--- config.mk ---
export PLATFORM = asap7
export DESIGN_NAME = fetch_stage
export DESIGN_NICKNAME = d
export VERILOG_FILES = /design/src/rtl/fetch_stage.sv
export SDC_FILE = /design/constraint.sdc
export NUM_CORES = 1
export LEC_CHECK = 0
export ABC_AREA = 1
export BUFFER_PORTS_ARGS = -buffer_cell BUFx3_ASAP7_75t_R
export CAP_MARGIN = 0
export CORE_UTILIZATION = 30
export CORNER = BC
export CTS_CLUSTER_DIAMETER = 40
export DETAILED_ROUTE_END_ITERATION = 10
export GPL_TIMING_DRIVEN = 0
export PLACE_DENSITY = 0.56
export SETUP_SLACK_MARGIN = 5.0
export SLEW_MARGIN = 20
export SYNTH_ARGS = -nofsm -noshare
export SYNTH_HDL_FRONTEND = slang
export SYNTH_SLANG_ARGS = --single-unit
--- constraint.sdc ---
# times in ps, capacitances in fF
create_clock -name clk -period 202 [get_ports clk]
set_input_delay 20.2 -clock clk [delete_from_list [all_inputs] [get_ports clk]]
set_output_delay 20.2 -clock clk [all_outputs]
set_load 10 [all_outputs]
--- src/rtl/fetch_stage.sv ---
// Instruction fetch stage: PC, single-outstanding imem requests, tagged instruction FIFO,
// branch redirect with draining of the in-flight wrong-path response.
module fetch_stage #(
  parameter logic [0:63] RESET_PC   = 64'h0,
  parameter int unsigned FIFO_DEPTH = 2
) (
  input  logic        clk,
  input  logic        rst,
  output logic        imem_req,
  output logic [0:63] imem_addr,
  input  logic        imem_ready,
  input  logic        imem_rvalid,
  input  logic [0:31] imem_rdata,
  input  logic        branch_taken,
  input  logic [0:63] branch_target,
  input  logic        stall,
  output logic [0:31] instruction,
  output logic [0:63] instr_pc,
  output logic        instr_valid
);

  localparam int unsigned PW = $clog2(FIFO_DEPTH);
  localparam int unsigned CW = PW + 1;
  localparam logic [CW-1:0] DEPTH_C = CW'(FIFO_DEPTH);

  localparam logic [1:0] S_FETCH = 2'd0;
  localparam logic [1:0] S_WAIT  = 2'd1;
  localparam logic [1:0] S_DRAIN = 2'd2;

  logic [1:0]    state_q, state_d;
  logic [0:63]   pc_q, pc_d;
  logic [0:63]   req_pc_q, req_pc_d;
  logic          outstanding_q, outstanding_d;
  logic [CW-1:0] count_q, count_d;
  logic [PW-1:0] wr_ptr_q, wr_ptr_d;
  logic [PW-1:0] rd_ptr_q, rd_ptr_d;

  logic [0:31] fifo_word_q [FIFO_DEPTH];
  logic [0:63] fifo_pc_q   [FIFO_DEPTH];

  logic [CW:0] occupancy;
  logic        fire;
  logic        push;
  logic        pop;

  // In-flight request counts against capacity so the FIFO can never overflow.
  assign occupancy = {1'b0, count_q} + {{CW{1'b0}}, outstanding_q};

  assign imem_req  = !rst && (state_q == S_FETCH) && !branch_taken &&
                     (occupancy < {1'b0, DEPTH_C});
  assign imem_addr = pc_q;
  assign fire      = imem_req && imem_ready;

  assign instr_valid = (count_q != '0);
  assign instruction = instr_valid ? fifo_word_q[rd_ptr_q] : '0;
  assign instr_pc    = instr_valid ? fifo_pc_q[rd_ptr_q]   : '0;

  assign push = (state_q == S_WAIT) && imem_rvalid && !branch_taken;
  assign pop  = instr_valid && !stall && !branch_taken;

  // NOTE: every always_comb output gets a default first so no latch is inferred.
  always_comb begin
    state_d       = state_q;
    pc_d          = pc_q;
    req_pc_d      = req_pc_q;
    outstanding_d = outstanding_q;
    count_d       = count_q;
    wr_ptr_d      = wr_ptr_q;
    rd_ptr_d      = rd_ptr_q;

    if (branch_taken) begin
      pc_d     = branch_target & ~64'h3;
      count_d  = '0;
      wr_ptr_d = '0;
      rd_ptr_d = '0;
      // A still-pending response must be swallowed before fetching again.
      if (outstanding_q && !imem_rvalid) begin
        state_d = S_DRAIN;
      end else begin
        state_d = S_FETCH;
      end
      outstanding_d = outstanding_q && !imem_rvalid;
    end else begin
      case (state_q)
        S_FETCH: begin
          if (fire) begin
            pc_d          = pc_q + 64'd4;
            req_pc_d      = pc_q;
            outstanding_d = 1'b1;
            state_d       = S_WAIT;
          end
        end
        S_WAIT, S_DRAIN: begin
          if (imem_rvalid) begin
            outstanding_d = 1'b0;
            state_d       = S_FETCH;
          end
        end
        default: state_d = S_FETCH;
      endcase
      if (push) wr_ptr_d = wr_ptr_q + PW'(1);
      if (pop)  rd_ptr_d = rd_ptr_q + PW'(1);
      count_d = count_q + CW'(push) - CW'(pop);
    end
  end

  // NOTE: sequential state uses non-blocking assignments only.
  always_ff @(posedge clk) begin
    if (rst) begin
      state_q       <= S_FETCH;
      pc_q          <= RESET_PC;
      req_pc_q      <= '0;
      outstanding_q <= 1'b0;
      count_q       <= '0;
      wr_ptr_q      <= '0;
      rd_ptr_q      <= '0;
    end else begin
      state_q       <= state_d;
      pc_q          <= pc_d;
      req_pc_q      <= req_pc_d;
      outstanding_q <= outstanding_d;
      count_q       <= count_d;
      wr_ptr_q      <= wr_ptr_d;
      rd_ptr_q      <= rd_ptr_d;
    end
  end

  // NOTE: buffer storage is not reset; count_q alone decides which entries are live.
  always_ff @(posedge clk) begin
    if (push) begin
      fifo_word_q[wr_ptr_q] <= imem_rdata;
      fifo_pc_q[wr_ptr_q]   <= req_pc_q;
    end
  end

endmodule

==> impl_results.md, run 1 <==
- Remaining Overflow, GRT: 0
- CP max FO: 10
- Post-synth top flop: DFFHQNx1
- Failing checks: negative setup slack
- Worst-Margin Slew: 64.08 ps
- Total track usage: 0.09443
- Delay-heaviest family, CP: buffers and inverters
- Largest net degree at the start of global routing: 25
- Post-synth ARST share: 0
- Final Max Slew Viols: 0
- Initial DRC count: 319
- Wire per inst: 2.560 um
- Clk_skew: 7.171 ps
- Clk slew on worst S/H paths: 18 ps
- Synth Cell Area: 239.3 sq um
- Share of cells above drive strength 1: 0.4679
- Setup CP Type: reg2out
- Clock latency on the worst-skew pair: 69 ps
- Most used cell, CP: BUFx6f
- Fmax: 4084 MHz
- Sequential share of the synthesized area: 0.3899
- Setup WS post-layout: -42.87 ps
- Fin area: 329.6 sq um
- DRC: 0
- CTS Buf Count: 19
- Most common cell after layout, fill and taps aside: BUFx2
- Crit-path slowest cell: DFFHQNx2
- YS warnings: 1
- FP Rows: 104
- First-pass GRT wire length: 10810 um
- CP bufs+invs: 3
- #FFs+latches synth: 320
- Worst setup SP type: flip-flop
- Most frequent cells in the layout: BUFx2, BUFx3, NAND2x1, DFFHQNx1, AO21x1
- CTS sink count: 320
- Synth-to-Final Area Change: 37.73%
- Peak supply drop: 0.01023 V
- Initial core utilization: 0.3023
- Port bufs: 256
- Pwr per Cell Area: 18450 nW/um^2
- Post-synthesis cell type count: 33
- Vias in the first global route: 18619
- Via count: 20219
- H-tree depth: 1
- Post-DP HPWL: 5588 um
- Overall Power: 6.080 mW
- Core area: 791.5 sq um
- Arr. time, crit path: 225 ps
- Post-place instance area: 269.7 sq um
- Final Cycle Share: 1.212
- Setup Viol. Count Final: 321
- CTS tree: built
- Final min period: 244.9 ps
- RSZ-0062 raised after global routing: yes
- Drt pass-1 iters: 5
- Synth Instances: 1910
- Ant diodes: 0
- Horiz. Die Dim: 30.24 um
- Post-DRT Antenna Nets: 0
- Max Cap Viol: 0
- Root Driver: BUFx8
- Crit path largest cell delay: 47 ps
- Status: complete, but fails checks
- I/O Pins: 264
- Setup TNS: -5115 ps
- NumNets Final: 2771
- DRT Wirelength: 7529 um
- Avg Vias per Cell: 6.875
- Clock Path Buffers: 3
- DP Worst Slack: -31.01 ps
- Fin util: 0.4164
- Min-delay worst type: in2reg
- GPL Wtd Cong: 0.5905
- Final Hold Fails: 0
- CP Capture Type: output pin
- Mean Syn Cell Area: 0.1253 sq um
- DIE AREA: 914.6 sq um
- Relative slew slack: 0.7998
- LEAKAGE: 230.6 nW
- Required time worst endpoint: 182 ps
- Chip height: 30.24 um
- Crit-path cells: NAND2x2 -> BUFx6f -> BUFx6f -> OA211x2 -> BUFx6f
[metrics by stage]
| step | hold WS (ps) | instances |
|---|---|---|
| after global routing | 0.2368 | 2941 |
| after detailed placement | 36.05 | 2430 |
| after CTS | 0.03459 | 2900 |
| after global placement | 35.79 | 2430 |
| final | 1.375 | 2941 |
| after floorplan | 22.36 | 1913 |
[synth_stat cells, types with 2 or more instances]
cell | count | area (sq um)
NOR2x1 | 208 | 18.20
INVx1 | 181 | 7.917
XOR2x2 | 7 | 1.123
OAI21x1 | 76 | 8.865
BUFx3 | 26 | 2.274
OR3x1 | 5 | 0.4374
BUFx12f | 2 | 0.5249
OA21x2 | 83 | 8.471
BUFx6f | 5 | 0.7290
INVx2 | 3 | 0.1750
NOR2x2 | 7 | 1.021
XNOR2x2 | 2 | 0.3208
DFFHQNx1 | 320 | 93.31
AND2x2 | 16 | 1.400
NAND3x1 | 10 | 1.604
AOI21x1 | 135 | 15.75
OR2x2 | 6 | 0.5249
AO21x1 | 207 | 18.11
BUFx2 | 117 | 8.529
AND3x1 | 9 | 0.7873
OA211x2 | 96 | 11.20
NAND2x2 | 7 | 1.021
AOI22x1 | 55 | 8.019
NAND2x1 | 318 | 27.82
[report_power, final]
part | total, mW | leakage (nW) | switching (mW) | internal, mW
clock network | 1.85 | 7.08 | 0.921 | 0.927
logic | 1.28 | 173 | 0.625 | 0.656
registers | 2.95 | 50.3 | 0.203 | 2.75
[cells by family after synthesis]
group	Yosys count	share of synthesized area
AND/OR/NAND/NOR	590	0.2234
XOR/XNOR	9	0.006032
flip-flops	320	0.3899
other	1	0.0001828
AO/OA/AOI/OAI	654	0.2954
buffers and inverters	336	0.08499
[worst reg2reg max path, stage by stage, from the launching register on]
cell,delay [ps]
DFFHQNx2,48
BUFx3,17
BUFx6f,12
OA21x2,21
NAND3x2,21
BUFx3,19
BUFx6f,18
BUFx6f,23
AOI21x1,14
NAND2x1,14
AOI21x1,8
[routing by layer]
metal | GRT usage | wire length, um | share of wire
M6 | 0 | 0 | 0
M7 | 0 | 0 | 0
M3 | 0.1933 | 3647 | 0.48
M4 | 0.02013 | 590 | 0.078
M5 | 0.02192 | 263 | 0.035
M2 | 0.2225 | 3028 | 0.40
[registers in the layout, indices dropped and copies added, names as in the netlist, named ones only]
signal,count
count_q,2
req_pc_q,62
state_q,2
fifo_word_q,64
outstanding_q,1
fifo_pc_q,124
imem_addr,62
rd_ptr_q,1
wr_ptr_q,1
[repair_timing]
item | CTS | global route
setup buffers | 82 | 34
gates cloned | 4 | 8
endpoints found under the hold margin | 163 | 0
endpoints found under the setup margin | 323 | 396
gates resized for setup | 321 | 115
pin swaps | 62 | 36
hold buffers | 353 | 0
[cell type report]
cell class                      instances  area, sq um
Sequential cell                       320        93.85
Multi-Input combinational cell       1254        129.5
Tie cell                                4       0.1750
Timing Repair Buffer                  736        65.84
Clock buffer                           24        6.474
Buffer                                149        16.77
Inverter                              185        8.354
Fill cell                            3933        461.9
Clock inverter                          8        1.021
Tap cell                              261        7.611
[worst paths after layout]
kind	start	to	slack [ps]	cells after the start
worst max-delay path	count_q[0]	instr_pc[47]	-43	5
worst min-delay path	stall	flip-flop	1	5
worst max register to register	count_q[0]	imem_addr[28]	-22	10
worst min register to register	req_pc_q[4]	fifo_pc_q[0][59]	34	1
Note: power is estimated with default switching activity, not from simulation.
==> run 2: changes to the inputs <==
- BUFFER_PORTS_ARGS: -buffer_cell BUFx3_ASAP7_75t_R -> -buffer_cell BUFx2_ASAP7_75t_R
- TNS_END_PERCENT: unset -> 30
==> impl_results.md, run 2 (synthesis gave the netlist of run 1 again) <==
- Crit-path cells: BUFx6f -> BUFx12f -> BUFx4f -> NAND2x1 -> OA211x2 -> BUFx4f
- Final Hold Fails: 0 (unchanged)
- Most common cell after layout, fill and taps aside: BUFx2
- Pint: 4.293 mW (-0.89%)
- Post-route insts no fill: 2923 (-0.61%)
- Worst setup SP type: flip-flop
- Reg2Reg Setup Slack: -9 ps (+13 ps)
- Max Cap Viol: 0 (unchanged)
- Drt pass-1 iters: 4 (-1)
- Peak supply drop: 0.007702 V (-25%)
- Post-DP HPWL: 5492 um (-1.7%)
- LEAKAGE: 219.9 nW (-4.6%)
- Setup WS post-layout: -54.43 ps (-11.56 ps)
- CTS tree: built
- Top Registers: fifo_pc_q (124), fifo_word_q (64)
- Chip height: 30.24 um (unchanged)
- DRC: 0 (unchanged)
- Largest net degree at the start of global routing: 24 (-4.0%)
- First-pass GRT wire length: 10500 um (-2.9%)
- Core area: 791.5 sq um (unchanged)
- Crit-path slowest cell: DFFHQNx1
- P_sw: 1.722 mW (-1.5%)
- Total track usage: 0.09146 (-0.002966)
- Clk slew on worst S/H paths: 15 ps (-3 ps)
- CTS Buf Count: 19 (unchanged)
- Pwr per Cell Area: 18570 nW/um^2 (+0.69%)
- H-tree depth: 1 (unchanged)
- Ant diodes: 0 (unchanged)
- Setup CP Type: reg2out
- Crit path largest cell delay: 42 ps (-5 ps)
- Via count: 19882 (-1.7%)
- CP Capture Type: output pin
- Root Driver: BUFx8
- Setup Viol. Count Final: 119 (-63%)
- CTS sink count: 320 (unchanged)
- Overall Power: 6.015 mW (-1.1%)
- Logic gate share of total power: 0.207 (-0.004)
- Clk_skew: 8.165 ps (+0.9937 ps)
- Fmax: 3900 MHz (-4.5%)
- Arr. time, crit path: 236 ps (+12 ps)
- Clock share of power: 0.302 (-0.002)
- Relative slew slack: 0.8263 (+0.02653)
- Min-delay worst type: in2reg
- Required time worst endpoint: 182 ps (about the same)
- Horiz. Die Dim: 30.24 um (unchanged)
- Status: complete, but fails checks
- Sw Ratio: 0.2863 (-0.001331)
- WHS Path Cells: 4 (-1)
- Biggest register: fifo_pc_q
- Vias in the first global route: 18077 (-2.9%)
- Worst-Margin Slew: 55.59 ps (-8.490 ps)
- Setup TNS: -4314 ps (+800.6 ps)
- Worst Hold Slack: 2.504 ps (+1.128 ps)
- Final Cycle Share: 1.269 (+0.05724)
- Final min period: 256.4 ps (+11.56 ps)
- Wire per inst: 2.484 um (-3.0%)
- Avg Vias per Cell: 6.802 (-1.1%)
- Post-DRT Antenna Nets: 0 (unchanged)
- Initial core utilization: 0.3023 (unchanged)
- CP max FO: 7 (-3)
- Share of cells above drive strength 1: 0.4699 (+0.002037)
- Final Max Slew Viols: 0 (unchanged)
- Failing checks: negative setup slack
- RSZ-0062 raised after global routing: yes
- Max reg flops: 124 (unchanged)
- DRT Wirelength: 7260 um (-3.6%)
- Most used cell, CP: BUFx4f
- I/O Pins: 264 (unchanged)
- Worst r2r src: imem_addr[61]
- Seq pwr share: 0.491 (+0.006)
- R2r worst-path depth: 10 (unchanged)
- Synth-to-Final Area Change: 35.33%
- Clock latency on the worst-skew pair: 71 ps (+2 ps)
- Port bufs: 256 (unchanged)
- Hold EP: imem_addr[61]
- Initial DRC count: 250 (-22%)
- Reg-to-Reg End: imem_addr[8]
- Clock Path Buffers: 3 (unchanged)
- Most frequent cells in the layout: BUFx2, DFFHQNx1, NAND2x1
- DIE AREA: 914.6 sq um (unchanged)
- DP Worst Slack: -26.06 ps (+4.951 ps)
- GPL Wtd Cong: 0.5898 (-0.12%)
- FP Rows: 104 (unchanged)
- Worst hold start: branch_target[61]
- Remaining Overflow, GRT: 0 (unchanged)
- Dpl cells: 2430 (unchanged)
- NumNets Final: 2753 (-0.65%)
==> run 2: cell types whose count changed in the layout (fill, tap and decap cells not counted), moves of 3 or more <==
| cell | change |
|---|---|
| BUFx2 | +181 |
| BUFx3 | -151 |
| BUFx6f | -23 |
| BUFx4f | -15 |
| NOR2x1 | -11 |
| NOR2x2 | +11 |
| INVx2 | -5 |
| NAND2x1 | -4 |
| BUFx12f | -3 |
| BUFx4 | -3 |
| INVx5 | +3 |
| NAND2x2 | +3 |
==> run 2: worst max-delay path by stage <==
stage | endpoint | slack, ps | cells past startpoint
2_1_floorplan | imem_addr[3] | 0.9 | 9
3_3_place_gp | imem_addr[3] | -25 | 9
3_5_place_dp | imem_addr[13] | -26 | 9
4_1_cts | instr_pc[60] | -51 | 5
5_1_grt | instr_pc[13] | -61 | 6
6_report | instr_pc[11] | -54 | 6
==> run 2: timing repair <==
action / CTS / global route
hold buffers: 352 / 2
setup endpoints to repair: 347 / 435
cloned: 1 / 6
pin swaps: 14 / 72
setup buffers: 32 / 70
hold endpoints to repair: 171 / 2
gates resized for setup: 283 / 188
==> run 2: metal layers <==
metal  vias to the layer above  wire, um  GRT usage
M7                           -         0          0
M5                           0       184    0.01645
M3                        1001      3559     0.1908
M6                           0         0          0
M1                        7712         -          -
M4                         192       550    0.01835
M2                       10977      2967     0.2165
==> run 2: final cells by class <==
| type | instances | area (sq um) |
|---|---|---|
| multi-input cells | 1253 | 130.4 |
| well taps | 261 | 7.611 |
| tie cells | 4 | 0.1750 |
| plain buffers | 150 | 15.59 |
| clock inverters | 5 | 0.5540 |
| clock buffers | 27 | 6.619 |
| flip-flops and latches | 320 | 93.84 |
| inverters | 185 | 8.486 |
| fillers | 3937 | 467.7 |
| repair buffers | 718 | 60.55 |
==> run 2: worst max-delay path, delay by kind of cell (launching register included) <==
kind	cells	cell delay, ps
compound gates	1	27
flops	1	42
buf+inv	4	72
simple gates	1	6
==> run 2: per-stage QoR <==
| step | instance area [sq um] | utilization |
|---|---|---|
| CTS | 309.3 | 0.3908 |
| global placement | 265.9 | 0.3360 |
| floorplan | 239.7 | - |
| detailed placement | 265.9 | 0.3360 |
| global route | 323.8 | 0.4091 |
| finish | 323.8 | 0.4091 |
==> run 2: power groups by stage <==
stage | registers (mW) | clock network [mW] | logic (mW)
6_report | 2.96 | 1.82 | 1.24
3_3_place_gp | 3.02 | 0 | 1.01
2_1_floorplan | 3.00 | 0 | 0.848
4_1_cts | 2.95 | 1.84 | 1.19
3_5_place_dp | 3.03 | 0 | 1.02
5_1_grt | 2.97 | 1.91 | 1.30
==> run 3: changes to the inputs <==
- CORE_ASPECT_RATIO: unset -> 0.5
==> impl_results.md, run 3 (synthesis gave the netlist of run 1 again) <==
- Status: complete, but fails checks
- Failing checks: negative setup slack
- Final Hold Fails: 0 (unchanged)
- DRC: 0 (unchanged)
- Initial core utilization: 0.3042 (+0.001911)
- CP endpoint: instr_pc[43]
- Largest net degree at the start of global routing: 28 (+17%)
- Crit-path cells: BUFx6f -> BUFx12f -> BUFx2 -> OA211x2 -> BUFx3
- Crit path depth: 5 (-1)
- Reg-to-Reg End: imem_addr[14]
- Worst-Margin Slew: 61.59 ps (+6.000 ps)
- Synth-to-Final Area Change: 31.19%
- CTS tree: built
- Most common cell after layout, fill and taps aside: BUFx2
- Post-DRT Antenna Nets: 0 (unchanged)
- Clock latency on the worst-skew pair: 72 ps (about the same)
- GPL Wtd Cong: 0.5866 (-0.54%)
- Clk_skew: 9.959 ps (+1.794 ps)
- Post-place instance area: 263.7 sq um (-0.86%)
- Fmax: 3940 MHz (+1.0%)
- Clk slew on worst S/H paths: 18 ps (+3 ps)
- Fin area: 314.0 sq um (-3.1%)
- Fin util: 0.3992 (-0.009982)
- Total track usage: 0.08962 (-0.001845)
- Vias in the first global route: 17643 (-2.4%)
- Relative slew slack: 0.8075 (-0.01875)
- Drt pass-1 iters: 4 (unchanged)
- Required time worst endpoint: 182 ps (about the same)
- Wire per inst: 2.558 um (+3.0%)
- Via count: 19816 (-0.33%)
- Crit path largest cell delay: 39 ps (-3 ps)
- Most frequent cells in the layout: BUFx2, NAND2x1, DFFHQNx1
- Top Registers: fifo_pc_q (124), fifo_word_q (64)
- Final Cycle Share: 1.256 (-0.01303)
- CP max FO: 10 (+3)
- Max reg flops: 124 (unchanged)
- Post-DP HPWL: 5252 um (-4.4%)
- H-tree depth: 1 (unchanged)
- Worst r2r src: imem_addr[60]
- FP Rows: 73 (-30%)
- CP Capture Type: output pin
- Arr. time, crit path: 234 ps (-3 ps)
- Worst setup SP type: flip-flop
- Avg Vias per Cell: 7.110 (+4.5%)
- DIE AREA: 921.5 sq um (+0.75%)
- NumNets Final: 2696 (-2.1%)
- CTS sink count: 320 (unchanged)
- Crit-path slowest cell: DFFHQNx1
- Initial DRC count: 333 (+33%)
- RSZ-0062 raised after global routing: yes
- Max Cap Viol: 0 (unchanged)
- Setup Viol. Count Final: 267 (+120%)
- Setup CP Type: reg2out
- Root Driver: BUFx8
- Ant diodes: 0 (unchanged)
- LEAKAGE: 213.4 nW (-3.0%)
- WL M4: 460 um (-16%)
- Share of cells above drive strength 1: 0.4386 (-0.03139)
- Pwr per Cell Area: 19260 nW/um^2 (+3.7%)
- Port bufs: 256 (unchanged)
- Remaining Overflow, GRT: 0 (unchanged)
- Chip height: 21.97 um (-27%)
- DRT Wirelength: 7129 um (-1.8%)
- Min-delay worst type: in2reg
- I/O Pins: 264 (unchanged)
- Setup TNS: -4857 ps (-542.9 ps)
- Delay-heaviest family, CP: buffers and inverters
- DR WL M3: 3486 um (-2.1%)
- Setup WS post-layout: -51.80 ps (+2.632 ps)
- CP bufs+invs: 4 (unchanged)
- Wl on M2: 2911 um (-1.9%)
- Horiz. Die Dim: 41.94 um (+39%)
- First-pass GRT wire length: 10240 um (-2.5%)
- Final min period: 253.8 ps (-2.632 ps)
- Peak supply drop: 0.008052 V (+4.5%)
- Clock Path Buffers: 3 (unchanged)
- DP Worst Slack: -33.71 ps (-7.653 ps)
- Biggest register: fifo_pc_q
- Final Max Slew Viols: 0 (unchanged)
- CTS Buf Count: 17 (-2)
- Reg2Reg Setup Slack: -20 ps (-11 ps)
- R2r worst-path depth: 8 (-2)
- Core area: 786.5 sq um (-0.63%)
run 3: cell count changes in the layout (fill, tap and decap cells not counted), sizes merged:
cell / change
BUF: -59
INV: +1
run 3: layer usage:
metal / up-vias / GRT usage / part of all wire
M1: 7601 / - / -
M2: 10949 / 0.2122 / 0.41
M3: 987 / 0.1869 / 0.49
M4: 277 / 0.01499 / 0.065
M5: 2 / 0.01921 / 0.038
M6: 0 / 0 / 0
M7: - / 0 / 0
run 3: worst min-delay path, stage by stage:
cell and delay, ps:
BUFx2 10, BUFx2 12, BUFx2 12, BUFx2 13, AOI22x1 8, AOI21x1 7
run 3: how the worst min path moves through the flow:
stage / start / end / depth (start not counted)
2_1_floorplan: imem_rdata[0] / fifo_word_q[1][31] / 2
3_3_place_gp: fifo_word_q[1][31] / fifo_word_q[1][31] / 1
3_5_place_dp: fifo_word_q[1][31] / fifo_word_q[1][31] / 1
4_1_cts: imem_rdata[17] / fifo_word_q[1][14] / 5
5_1_grt: branch_target[61] / imem_addr[61] / 4
6_report: branch_target[51] / imem_addr[51] / 6
run 3: what timing repair did:
action / 4_1_cts / 5_1_grt
resized for setup: 191 / 194
hold buffers: 326 / 2
cloned: 2 / 6
endpoints found under the setup margin: 334 / 410
setup buffers: 4 / 67
endpoints found under the hold margin: 146 / 3
pin swaps: 6 / 37
run 3: per-stage QoR:
step | hold WS [ps] | cells | power [mW]
floorplan | 22.36 | 1913 | 3.846
global placement | 36.19 | 2352 | 4.026
detailed placement | 36.50 | 2352 | 4.032
CTS | 0.02019 | 2713 | 6.024
global route | 0.3498 | 2787 | 6.185
finish | 3.074 | 2787 | 6.047
run 3: cell type report:
type	count	area, sq um
Tap cell	183	5.336
Clock buffer	23	6.911
Timing Repair Buffer	662	54.82
Multi-Input combinational cell	1253	127.8
Sequential cell	320	93.73
Tie cell	4	0.1750
Fill cell	3931	472.6
Buffer	151	16.23
Clock inverter	6	0.5978
Inverter	185	8.354
run 3: power breakdown:
part           switching, mW  internal (mW)
logic                  0.600          0.595
clock network          0.913           1.00
registers              0.196           2.74
total                   1.71           4.34
